File: src/rtl/note_pkg.sv
// Note encodings, the stored melody and the tracker state type shared by the
// melody tracker and its ROM.
package note_pkg;

  localparam int w_note = 12;

  // One-hot pitch classes, C in the MSB down to B in the LSB.
  localparam logic [w_note-1:0] no_note = 12'b0000_0000_0000;
  localparam logic [w_note-1:0] C  = 12'b1000_0000_0000;
  localparam logic [w_note-1:0] Cs = 12'b0100_0000_0000;
  localparam logic [w_note-1:0] D  = 12'b0010_0000_0000;
  localparam logic [w_note-1:0] Ds = 12'b0001_0000_0000;
  localparam logic [w_note-1:0] E  = 12'b0000_1000_0000;
  localparam logic [w_note-1:0] F  = 12'b0000_0100_0000;
  localparam logic [w_note-1:0] Fs = 12'b0000_0010_0000;
  localparam logic [w_note-1:0] G  = 12'b0000_0001_0000;
  localparam logic [w_note-1:0] Gs = 12'b0000_0000_1000;
  localparam logic [w_note-1:0] A  = 12'b0000_0000_0100;
  localparam logic [w_note-1:0] As = 12'b0000_0000_0010;
  localparam logic [w_note-1:0] B  = 12'b0000_0000_0001;

  localparam logic [w_note-1:0] Df = Cs;
  localparam logic [w_note-1:0] Ef = Ds;
  localparam logic [w_note-1:0] Gf = Fs;
  localparam logic [w_note-1:0] Af = Gs;
  localparam logic [w_note-1:0] Bf = As;

  localparam int song_len = 62;

  localparam logic [w_note-1:0] melody [song_len] = '{
    E,  G,  D,  C,  D,  E,  E,  E,  D,  D,
    D,  E,  G,  G,  E,  D,  C,  D,  E,  E,
    E,  E,  D,  D,  E,  D,  C,  G,  A,  B,
    C,  B,  A,  G,  F,  E,  D,  C,  Cs, Ds,
    Fs, Gs, As, G,  F,  Ef, Df, Bf, Af, Gf,
    E,  G,  A,  G,  E,  D,  C,  D,  E,  G,
    D,  C
  };

  typedef enum logic [2:0] {
    IDLE,
    LISTEN,
    HOLD,
    RELEASE,
    DONE
  } state_t;

endpackage

File: src/rtl/melody_rom.sv
// Combinational melody lookup; positions at or beyond song_len read as no_note.
module melody_rom #(
  parameter int song_len = note_pkg::song_len,
  parameter int w_idx    = $clog2(song_len + 1)
) (
  input  logic [w_idx-1:0]          idx,
  output logic [note_pkg::w_note-1:0] note
);
  import note_pkg::*;

  localparam int w_rom = $clog2(note_pkg::song_len);

  always_comb begin
    note = no_note;
    if (int'(idx) < song_len) begin
      note = melody[w_rom'(idx)];
    end
  end

endmodule

File: src/rtl/melody_tracker.sv
// Walks the stored melody: a note scores when held long enough, wrong notes and
// timeouts count as misses, and repeated notes must be re-articulated.
module melody_tracker #(
  parameter int clk_mhz    = 50,
  parameter int song_len   = note_pkg::song_len,
  parameter int w_idx      = $clog2(song_len + 1),
  parameter int hold_ms    = 50,
  parameter int timeout_ms = 2000
) (
  input  logic                        clk,
  input  logic                        rst,
  input  logic [note_pkg::w_note-1:0] note_in,
  input  logic                        start,
  output logic [w_idx-1:0]            idx,
  output logic [note_pkg::w_note-1:0] expected_note,
  output logic                        hit,
  output logic                        miss,
  output logic [w_idx-1:0]            hits,
  output logic [w_idx-1:0]            misses,
  output logic                        busy,
  output logic                        done
);
  import note_pkg::*;

  localparam int prescale = clk_mhz * 1000;
  localparam int w_presc  = $clog2(prescale);
  localparam int w_hold   = $clog2(hold_ms + 1);
  localparam int w_to     = $clog2(timeout_ms + 1);
  localparam logic [w_idx-1:0] last_idx = w_idx'(song_len - 1);

  state_t             state;
  logic [w_presc-1:0] presc;
  logic [w_hold-1:0]  hold_cnt;
  logic [w_to-1:0]    timeout_cnt;
  logic [w_note-1:0]  last_wrong;
  logic [w_note-1:0]  held_note;
  logic               tick;
  logic               match;
  logic               wrong;
  logic               expire;
  logic               hold_done;

  function automatic logic [w_idx-1:0] sat_inc(input logic [w_idx-1:0] v);
    return (&v) ? v : v + 1'b1;
  endfunction

  melody_rom #(
    .song_len(song_len),
    .w_idx   (w_idx)
  ) rom (
    .idx (idx),
    .note(expected_note)
  );

  // Free-running 1 ms tick; a restart does not realign it.
  always_ff @(posedge clk or posedge rst) begin
    if (rst) begin
      presc <= '0;
    end else begin
      presc <= tick ? '0 : presc + 1'b1;
    end
  end

  assign tick      = (presc == w_presc'(prescale - 1));
  assign match     = (note_in == expected_note) && (note_in != '0);
  // Multi-bit (non one-hot) inputs never equal a ROM entry, so they land here too.
  assign wrong     = (note_in != '0) && !match && (note_in != last_wrong);
  assign expire    = tick && (timeout_cnt == w_to'(timeout_ms - 1));
  assign hold_done = tick && (hold_cnt == w_hold'(hold_ms - 1));

  always_ff @(posedge clk or posedge rst) begin
    if (rst) begin
      state       <= IDLE;
      idx         <= '0;
      hits        <= '0;
      misses      <= '0;
      hit         <= 1'b0;
      miss        <= 1'b0;
      busy        <= 1'b0;
      done        <= 1'b0;
      hold_cnt    <= '0;
      timeout_cnt <= '0;
      last_wrong  <= '0;
      held_note   <= '0;
    end else begin
      hit  <= 1'b0;
      miss <= 1'b0;
      if (start) begin
        // Restart from any state; overrides a hit or timeout in the same cycle.
        state       <= LISTEN;
        idx         <= '0;
        hits        <= '0;
        misses      <= '0;
        hold_cnt    <= '0;
        timeout_cnt <= '0;
        last_wrong  <= '0;
        busy        <= 1'b1;
        done        <= 1'b0;
      end else begin
        case (state)
          LISTEN: begin
            if (note_in == '0) last_wrong <= '0;
            if (expire) begin
              miss        <= 1'b1;
              misses      <= sat_inc(misses);
              idx         <= idx + 1'b1;
              timeout_cnt <= '0;
              if (idx == last_idx) begin
                state <= DONE;
                busy  <= 1'b0;
                done  <= 1'b1;
              end
            end else begin
              if (tick) timeout_cnt <= timeout_cnt + 1'b1;
              if (match) begin
                state    <= HOLD;
                hold_cnt <= '0;
              end else if (wrong) begin
                miss       <= 1'b1;
                misses     <= sat_inc(misses);
                last_wrong <= note_in;
              end
            end
          end
          HOLD: begin
            if (!match) begin
              state <= LISTEN;
            end else if (hold_done) begin
              hit         <= 1'b1;
              hits        <= sat_inc(hits);
              idx         <= idx + 1'b1;
              timeout_cnt <= '0;
              held_note   <= expected_note;
              if (idx == last_idx) begin
                state <= DONE;
                busy  <= 1'b0;
                done  <= 1'b1;
              end else begin
                state <= RELEASE;
              end
            end else if (tick) begin
              hold_cnt <= hold_cnt + 1'b1;
            end
          end
          RELEASE: begin
            if (note_in != held_note) state <= LISTEN;
          end
          default: ;
        endcase
      end
    end
  end

endmodule

File: config.mk
export PLATFORM = asap7
export DESIGN_NAME = melody_tracker
export DESIGN_NICKNAME = d
export VERILOG_FILES = /design/src/rtl/note_pkg.sv /design/src/rtl/melody_rom.sv /design/src/rtl/melody_tracker.sv
export SDC_FILE = /design/constraint.sdc
export NUM_CORES = 1
export LEC_CHECK = 0
export BUFFER_PORTS_ARGS = -buffer_cell BUFx2_ASAP7_75t_R
export CAP_MARGIN = 40
export CORE_AREA = 1 1 13.6 13.8
export CORNER = WC
export DETAILED_ROUTE_END_ITERATION = 10
export DIE_AREA = 0 0 14.6 14.8
export GPL_TIMING_DRIVEN = 1
export PLACE_DENSITY = 0.75
export SLEW_MARGIN = 20
export SYNTH_ARGS = -nofsm -noshare
export SYNTH_HDL_FRONTEND = slang
export SYNTH_SLANG_ARGS = --single-unit
File: constraint.sdc
# times in ps, capacitances in fF
create_clock -name clk -period 2210 [get_ports clk]
set_input_delay 552.5 -clock clk [delete_from_list [all_inputs] [get_ports clk]]
set_output_delay 552.5 -clock clk [all_outputs]
set_load 1 [all_outputs]
==> results.py, run 1 <==
metrics = {
    "setup_path": {
        "path_class": "reg2out",
        "crit_start": "idx[2]",
        "r2r_start": "idx[2]",
        "worst-path-max-fanout": 16,
        "crit_required_ps": 1658,
        "cp.arrival_ps": 610,
        "cp-end-kind": "output port",
        "cp-start-kind": "flop",
    },
    "power": {
        "vdd_drop_max_mv": 0.428,
        "pwr-share-seq_pct": 31.8,
        "comb_power_share_pct": 49.8,
        "intPower_uw": 60.6,
        "p_sw_share_pct": 42.8,
        "p_leak_uw": 0.969,
        "power_density_mw_per_mm2": 1150,
        "switching_power_uw": 46.0,
        "pwr-share-clk_pct": 18.4,
    },
    "sta": {
        "hold_viol_final": 0,
        "skew_ps": 7.64,
        "rsz0062_at_grt": "no",
        "setup_ws_ps": 1048,
        "slew_headroom_pct": 23.9,
        "period_needed_ps": 1162,
        "fin_tns_setup_ps": 0,
        "setup-violations-final": 0,
        "fmax_ghz": 0.860,
        "worst_pin_slew_ps": 244,
        "hold_slack_ps": 87.6,
        "period_share_pct": 52.6,
        "maxSlewViolCount": 0,
    },
    "global_routing": {
        "overflow": 0,
        "grt.total_usage_pct": 9.74,
        "grt_pass1_wl_um": 2730,
        "grt_max_degree": 54,
        "grt_pass1_vias": 5671,
    },
    "cts": {
        "clkTransAtPathRegs_ps": 36,
        "cts.sinks": 82,
        "root_buffer": "BUFx4",
        "clk_latency_ps": 96,
        "cts_setup_buffers": 0,
        "clockBufferDepth": 2,
        "hold_buffers": 0,
        "cts.repair.resized": 0,
        "cts_buffers": 9,
        "cts_tree": "built",
        "htreeDepth": 3,
    },
    "finish": {
        "antenna_cells": 0,
        "n_fill_cell": 827,
        "design_area_um2": 93.4,
        "syn2layout_area_growth_pct": 9.07,
        "fin_nets": 742,
        "fin_util_pct": 58.8,
        "drive_gt1_share_pct": 29.1,
    },
    "routing": {
        "wirelength_um": 1670,
        "ant_nets": 0,
        "via_count": 6149,
        "drc": 0,
        "vias_per_cell": 7.45,
        "drt-pass1-iter-count": 4,
        "wl_per_cell_um": 2.03,
        "drt_iter0_markers": 206,
    },
    "yosys": {
        "ys_top_cells_by_area": "DFFASRHQNx1, XNOR2x2, NAND2x1",
        "synth.largest_area_cell": "DFFASRHQNx1",
        "netlist_instances": 630,
        "synth_seq_area_share_pct": 36.3,
        "avgSynthCellArea_um2": 0.136,
        "synth.top_cell.area_share_pct": 36.3,
        "postSynth.asyncResetShare_pct": 100,
        "yosysWarnings": 1,
        "yosys_register_bits": 82,
        "synth-main-ff-cell": "DFFASRHQNx1",
        "synth_area_um2": 85.7,
        "synth_cell_types": 45,
    },
    "run_status": {
        "outcome": "finished, final reports clean",
    },
    "floorplanning": {
        "fp.dieW_um": 14.6,
        "initial_utilization_pct": 53.9,
        "ios": 49,
        "die_area_um2": 216,
        "rows": 47,
        "core_area_um2": 159,
        "die_y_um": 14.8,
    },
    "worst_hold_path": {
        "hold_class": "reg2reg",
        "hold_start": "done",
    },
    "placed_design": {
        "io_buffers": 48,
        "place_ws_ps": 969,
        "gp_congestion": 0.551,
        "hpwlAfterDp_um": 1220,
        "post_dp_cell_area_um2": 91.3,
    },
    "run": {
        "drv_cap": 0,
    },
}
==> flip-flops by register name (all words and copies together), names as in the netlist <==
signal       count
misses           6
hold_cnt         6
miss             1
timeout_cnt     11
hit              1
held_note       12
presc           16
busy             1
idx              6
hits             6
last_wrong      12
done             1
state            3
==> cell families after synthesis <==
| family | synth area share (%) |
|---|---|
| AOI/OAI and AO/OA | 19.5 |
| xor gates and xnor gates | 8.08 |
| adders and majority gates | 0.153 |
| buffers and inverters | 9.43 |
| DFF | 36.3 |
| other | 0.0511 |
| and+or+nand+nor | 26.5 |
==> layout make-up <==
cell class                      count  area (um2)  area share [%]
Clock inverter                      4       0.335           0.359
Sequential cell                    82        31.1            33.3
Tap cell                           94        2.74            2.93
Timing Repair Buffer               59        4.68            5.01
Inverter                           75        3.38            3.62
Tie cell                           82        3.59            3.84
Multi-Input combinational cell    418        46.5            49.7
Clock buffer                       11        1.17            1.25
==> layer usage <==
layer  global-route usage [%]  up-vias  routed length (um)
M7                          0        -                   0
M6                          0        0                   0
M5                       2.40        0                  46
M4                       2.62       55                 160
M3                       20.5      360                 870
M2                       21.8     3430                 593
M1                          -     2304                   -
==> metrics by stage <==
step           instances  total power [uW]
6_report             825               108
3_3_place_gp         806              86.1
3_5_place_dp         806              87.2
4_1_cts              821               107
2_1_floorplan        711              83.3
5_1_grt              825               112
==> worst max-delay path, stage by stage (launching register included) <==
cell and delay (ps):
DFFASRHQNx1 193, INVx2 94, OR4x1 71, AND3x1 27, AO32x1 60, INVx1 30, BUFx2 35
==> cells in the mapped netlist, drive strengths merged, types with 4 or more instances <==
library cell,n
BUF,54
XNOR2,28
NOR2,31
AND3,29
AO22,4
AND2,23
OR5,9
OA21,30
OAI21,19
AO32,19
OAI22,10
NAND2,37
OR3,30
AO21,26
OA211,10
OR4,20
XOR2,15
AO221,8
INV,75
AND4,18
OR2,16
DFFASRHQN,82
NAND3,5
AOI21,10
AND5,10
==> cell usage in the layout, fill, tap and decap left out, types with 3 or more instances in the layout <==
cell / count
AND2x2: 22
AND3x1: 29
AND4x1: 18
AND5x1: 7
AND5x2: 3
AO21x1: 26
AO221x1: 8
AO22x1: 3
AO31x2: 3
AO32x1: 19
AOI21x1: 10
BUFx2: 56
BUFx4: 9
DFFASRHQNx1: 82
INVx1: 69
INVx2: 5
INVx3: 3
NAND2x1: 37
NAND3x1: 4
NOR2x1: 30
NOR3x1: 3
OA211x2: 10
OA21x2: 30
OAI21x1: 19
OAI22x1: 10
OR2x2: 16
OR3x1: 30
OR4x1: 20
OR5x1: 9
TIEHIx1: 82
XNOR2x2: 27
XOR2x2: 14
==> final timing paths <==
path	end	slack, ps	cells past startpoint
min in group asynchronous	presc[2]	469	2
max in group asynchronous	idx[4]	1480	5
worst max-delay path	expected_note[9]	1048	6
worst min-delay path	done	88	1
worst min register to register	done	88	1
worst max register to register	held_note[7]	1330	10
==> power by group through the flow <==
stage | sequential [uW] | combinational [uW] | clock (uW)
2_1_floorplan | 33.1 | 50.1 | 0
3_3_place_gp | 34.7 | 51.5 | 0
3_5_place_dp | 34.9 | 52.3 | 0
4_1_cts | 34.2 | 52.6 | 20.1
5_1_grt | 34.5 | 56.1 | 21.2
6_report | 34.2 | 53.6 | 19.8
Power figures use the tool's default switching activity.
==> run 2: changes to the inputs <==
--- a/config.mk
+++ b/config.mk
@@ -12,7 +12,7 @@
 export DETAILED_ROUTE_END_ITERATION = 10
 export DIE_AREA = 0 0 14.6 14.8
 export GPL_TIMING_DRIVEN = 1
-export PLACE_DENSITY = 0.75
+export PLACE_DENSITY = 0.78
 export SLEW_MARGIN = 20
 export SYNTH_ARGS = -nofsm -noshare
 export SYNTH_HDL_FRONTEND = slang
==> constraint.sdc (replaced) <==
# times in ps, capacitances in fF
create_clock -name clk -period 935 [get_ports clk]
set_input_delay 233.75 -clock clk [delete_from_list [all_inputs] [get_ports clk]]
set_output_delay 233.75 -clock clk [all_outputs]
set_load 1 [all_outputs]
==> run 2 against run 1 <==
Net effect:
- clock-buffer cell count is 1 lower
- register-to-register slack worse by 1200 ps
- setup slack worse by 960 ps
- wire length is 0.24% lower
- clock power is 140% higher
- combinational power is 130% higher
- critical path depth is 5 higher
- final cell count is 0.36% higher
- die area stayed put
==> results.py, run 2 (same netlist as run 1, synthesis figures left out) <==
metrics = {
    "cts": {
        "cts.repair.resized": 0,
        "clkTransAtPathRegs_ps": 40,
        "clk_latency_ps": 97,
        "htreeDepth": 3,
        "clockBufferDepth": 2,
        "cts.sinks": 82,
        "cts_tree": "built",
        "cts_setup_buffers": 0,
        "cts_buffers": 9,
        "root_buffer": "BUFx4",
        "hold_buffers": 0,
    },
    "floorplanning": {
        "core_area_um2": 159,
        "fp.dieW_um": 14.6,
        "ios": 49,
        "rows": 47,
        "die_y_um": 14.8,
        "initial_utilization_pct": 53.9,
        "die_area_um2": 216,
    },
    "routing": {
        "drt-pass1-iter-count": 4,
        "wirelength_um": 1670,
        "wl_per_cell_um": 2.01,
        "vias_per_cell": 7.60,
        "drc": 0,
        "drt_iter0_markers": 185,
        "ant_nets": 0,
        "via_count": 6291,
    },
    "setup_path": {
        "path_class": "reg2reg",
        "cp_cell_sequence": "BUFx2, AND2x4, AO32x1, AND3x1, XOR2x2, OR5x1, NOR2x1, AO22x1, BUFx2, AND5x1, AO221x1",
        "worst-path-max-fanout": 13,
        "cp-end-kind": "flop",
        "crit_required_ps": 1003,
        "cp_top_family": "simple AND/OR/NAND/NOR gates",
        "worst_r2r_path_depth": 11,
        "cp.depth": 11,
        "cp.arrival_ps": 917,
        "max_stage_delay_ps": 157,
        "crit_top_cell": "BUFx2",
        "critPathBufInv": 2,
        "slowest_stage": "DFFASRHQNx1",
        "cp-start-kind": "flop",
    },
    "placed_design": {
        "hpwlAfterDp_um": 1240,
        "io_buffers": 48,
        "gp_congestion": 0.568,
    },
    "finish": {
        "top_regs": "presc x16, held_note x12, last_wrong x12",
        "final_cell_mix": "DFFASRHQNx1, TIEHIx1, INVx1",
        "n_fill_cell": 843,
        "fin_util_pct": 58.7,
        "largest-register": "presc",
        "antenna_cells": 0,
        "drive_gt1_share_pct": 29.4,
        "largest_reg_flops": 16,
        "syn2layout_area_growth_pct": 8.85,
        "fin_nets": 744,
    },
    "global_routing": {
        "overflow": 0,
        "grt_max_degree": 43,
        "grt_pass1_vias": 5659,
        "grt_pass1_wl_um": 2720,
        "grt.total_usage_pct": 9.66,
    },
    "run": {
        "drv_cap": 0,
    },
    "run_status": {
        "outcome": "finished, final reports clean",
    },
    "sta": {
        "setup-violations-final": 0,
        "period_needed_ps": 849,
        "fin_tns_setup_ps": 0,
        "rsz0062_at_grt": "no",
        "skew_ps": 7.40,
        "fmax_ghz": 1.18,
        "maxSlewViolCount": 0,
        "worst_pin_slew_ps": 200,
        "period_share_pct": 90.8,
        "slew_headroom_pct": 37.6,
        "hold_viol_final": 0,
    },
    "power": {
        "power_uw": 252,
        "power_density_mw_per_mm2": 2700,
        "vdd_drop_max_mv": 0.870,
        "p_leak_uw": 0.965,
    },
    "worst_hold_path": {
        "holdPathStages": 1,
        "hold_class": "reg2reg",
    },
}
## run 2: report_power, final
part / total (uW) / switching, uW / internal, uW
combinational: 123 / 67.2 / 55.1
clock: 46.8 / 29.9 / 17.0
sequential: 82.3 / 13.2 / 68.9
total: 252 / 110 / 141
## run 2: routing by layer
layer | track usage, % | vias to the layer above | wire length (um)
M1 | - | 2307 | -
M4 | 2.33 | 52 | 162
M5 | 2.46 | 2 | 49
M2 | 22.5 | 3500 | 593
M3 | 19.7 | 430 | 863
M7 | 0 | - | 0
M6 | 0 | 0 | 0
## run 2: per-stage QoR
stage / std cells / setup slack (ps) / instance area [um2] / hold WS (ps)
after floorplan: 711 / 130 / 89.2 / 81.7
after global placement: 812 / 97.6 / 91.8 / 82.5
after detailed placement: 812 / 91.6 / 91.8 / 83.8
after CTS: 828 / 91.5 / 93.3 / 83.9
after global routing: 828 / 66.0 / 93.3 / 86.8
final: 828 / 86.1 / 93.3 / 84.0
## run 2: final cells by class
class                      instances  area [um2]  area share, %
tie                               82        3.59           3.85
clock inverter                     6       0.510          0.547
multi-input combinational        418        46.5           49.8
timing repair buffer              61        4.49           4.82
clock buffer                      10       0.991           1.06
tap                               94        2.74           2.94
inverter                          75        3.38           3.63
sequential                        82        31.1           33.3
## run 2: worst paths after layout
path                       startpoint        endpoint  slack [ps]
max in group asynchronous         rst  last_wrong[11]         565
min reg2reg                    idx[3]          idx[3]          84
max                            idx[2]  timeout_cnt[5]          86
min                            idx[3]          idx[3]          84
max reg2reg                    idx[2]  timeout_cnt[5]          86
min in group asynchronous         rst       presc[11]         176
==> run 3: changes to the inputs <==
--- a/config.mk
+++ b/config.mk
@@ -13,6 +13,7 @@
 export DIE_AREA = 0 0 14.6 14.8
 export GPL_TIMING_DRIVEN = 1
 export PLACE_DENSITY = 0.78
+export RECOVER_POWER = 100
 export SLEW_MARGIN = 20
 export SYNTH_ARGS = -nofsm -noshare
 export SYNTH_HDL_FRONTEND = slang
==> run 3 against run 2 <==
Net effect:
- the flow now finishes with violations (slew limit)
- total power down 0.91%
- first-iteration DRC count up 2.2%
- hold slack about the same
- critical endpoint unchanged
- cell area down 0.91%
- maximum frequency down 0.38%
- sequential share of layout area up 0.31 points
- wire length about the same
- global-route usage unchanged
- die area unchanged
- critical path type unchanged
- sequential power about the same
- non-clock buffer count unchanged
- clock-buffer cell count unchanged
==> results.py, run 3 (same netlist as run 1, synthesis figures left out) <==
metrics = {
    "floorplanning": {
        "initial_utilization_pct": 53.9,
        "ios": 49,
        "die_y_um": 14.8,
        "rows": 47,
        "core_area_um2": 159,
        "die_area_um2": 216,
        "fp.dieW_um": 14.6,
    },
    "cts": {
        "clkTransAtPathRegs_ps": 39,
        "clockBufferDepth": 2,
        "root_buffer": "BUFx4",
        "clk_latency_ps": 97,
        "htreeDepth": 3,
        "cts_tree": "built",
        "cts_buffers": 9,
        "cts_setup_buffers": 0,
        "cts.repair.resized": 0,
        "hold_buffers": 0,
        "cts.sinks": 82,
    },
    "setup_path": {
        "cp.arrival_ps": 919,
        "worst-path-max-fanout": 13,
        "crit_required_ps": 1002,
        "cp-end-kind": "flop",
        "cp-start-kind": "flop",
        "path_class": "reg2reg",
    },
    "power": {
        "vdd_drop_max_mv": 0.858,
        "p_leak_uw": 0.954,
        "power_density_mw_per_mm2": 2700,
    },
    "finish": {
        "top_regs": "presc x16, held_note x12, last_wrong x12",
        "fin_util_pct": 58.1,
        "n_fill_cell": 846,
        "design_area_um2": 92.4,
        "fin_nets": 744,
        "final_cell_mix": "DFFASRHQNx1, TIEHIx1, INVx1",
        "syn2layout_area_growth_pct": 7.86,
        "largest_reg_flops": 16,
        "final_cells": 828,
        "antenna_cells": 0,
        "drive_gt1_share_pct": 28.1,
        "largest-register": "presc",
    },
    "routing": {
        "drt-pass1-iter-count": 4,
        "drc": 0,
        "vias_per_cell": 7.61,
        "ant_nets": 0,
        "via_count": 6299,
        "wl_per_cell_um": 2.01,
        "wirelength_um": 1670,
        "drt_iter0_markers": 189,
    },
    "run": {
        "drv_cap": 0,
    },
    "global_routing": {
        "grt.total_usage_pct": 9.66,
        "grt_pass1_wl_um": 2720,
        "overflow": 0,
        "grt_max_degree": 43,
        "grt_pass1_vias": 5659,
    },
    "run_status": {
        "violations": "slew limit",
        "outcome": "complete, but fails checks",
    },
    "sta": {
        "slew_headroom_pct": -73.8,
        "fmax_ghz": 1.17,
        "worst_pin_slew_ps": 556,
        "period_needed_ps": 852,
        "maxSlewViolCount": 42,
        "hold_slack_ps": 83.9,
        "fin_tns_setup_ps": 0,
        "rsz0062_at_grt": "no",
        "hold_viol_final": 0,
        "setup-violations-final": 0,
        "period_share_pct": 91.1,
        "skew_ps": 7.49,
    },
    "placed_design": {
        "hpwlAfterDp_um": 1240,
        "io_buffers": 48,
        "gp_congestion": 0.568,
        "post_dp_cell_area_um2": 91.8,
        "dpl.cell_count": 812,
    },
    "worst_hold_path": {
        "hold_class": "reg2reg",
    },
}
[run 3: cell count changes in the layout (fill, tap and decap cells not counted)]
cell,previous run,this run
NAND3x1,4,5
INVx1,69,75
NAND3x2,1,0
BUFx2,59,61
AND5x2,3,0
BUFx3,3,1
INVx3,4,3
AND2x4,1,0
INVx2,5,0
AND5x1,7,10
AND2x2,22,23
[run 3: area by class of cell]
type,count,area [um2],area share [%]
sequential,82,31.1,33.6
inverter,75,3.28,3.55
multi-input combinational,418,45.8,49.5
timing repair buffer,61,4.46,4.83
tap,94,2.74,2.97
clock buffer,10,0.991,1.07
clock inverter,6,0.510,0.552
tie,82,3.59,3.88
[run 3: metrics by stage]
stage	setup slack, ps	total power, uW
finish	82.9	250
global route	63.1	260
CTS	91.5	252
detailed placement	91.6	206
global placement	97.6	203
floorplan	130	195
[run 3: path summary, 6_finish.rpt]
| kind | from | endpoint | slack, ps | depth (start not counted) |
|---|---|---|---|---|
| max in group asynchronous | rst | last_wrong[11] | 331 | 3 |
| worst max register to register | idx[2] | timeout_cnt[5] | 83 | 10 |
| worst min-delay path | idx[3] | idx[3] | 84 | 1 |
| worst max-delay path | idx[2] | timeout_cnt[5] | 83 | 10 |
| worst min register to register | idx[3] | idx[3] | 84 | 1 |
| min in group asynchronous | rst | presc[11] | 289 | 2 |
[run 3: report_power, final]
group / leakage, uW / internal, uW / switching (uW)
Sequential: 0.175 / 68.9 / 12.9
Combinational: 0.755 / 54.3 / 66.1
Clock: 0.0239 / 17.0 / 29.8
Total: 0.954 / 140 / 109
[run 3: critical path, cell delays in order (launching register included)]
cell	delay, ps
DFFASRHQNx1	153
INVx1	102
AND5x1	82
OR2x2	42
AO221x1	44
OR5x1	82
NOR2x1	47
AO22x1	88
BUFx2	76
AND5x1	68
AO221x1	32
[run 3: metal layers]
metal | vias to the layer above | wire [um] | track usage [%]
M6 | 0 | 0 | 0
M5 | 0 | 49 | 2.46
M4 | 52 | 164 | 2.33
M2 | 3483 | 592 | 22.5
M3 | 456 | 861 | 19.7
M1 | 2308 | - | -
M7 | - | 0 | 0
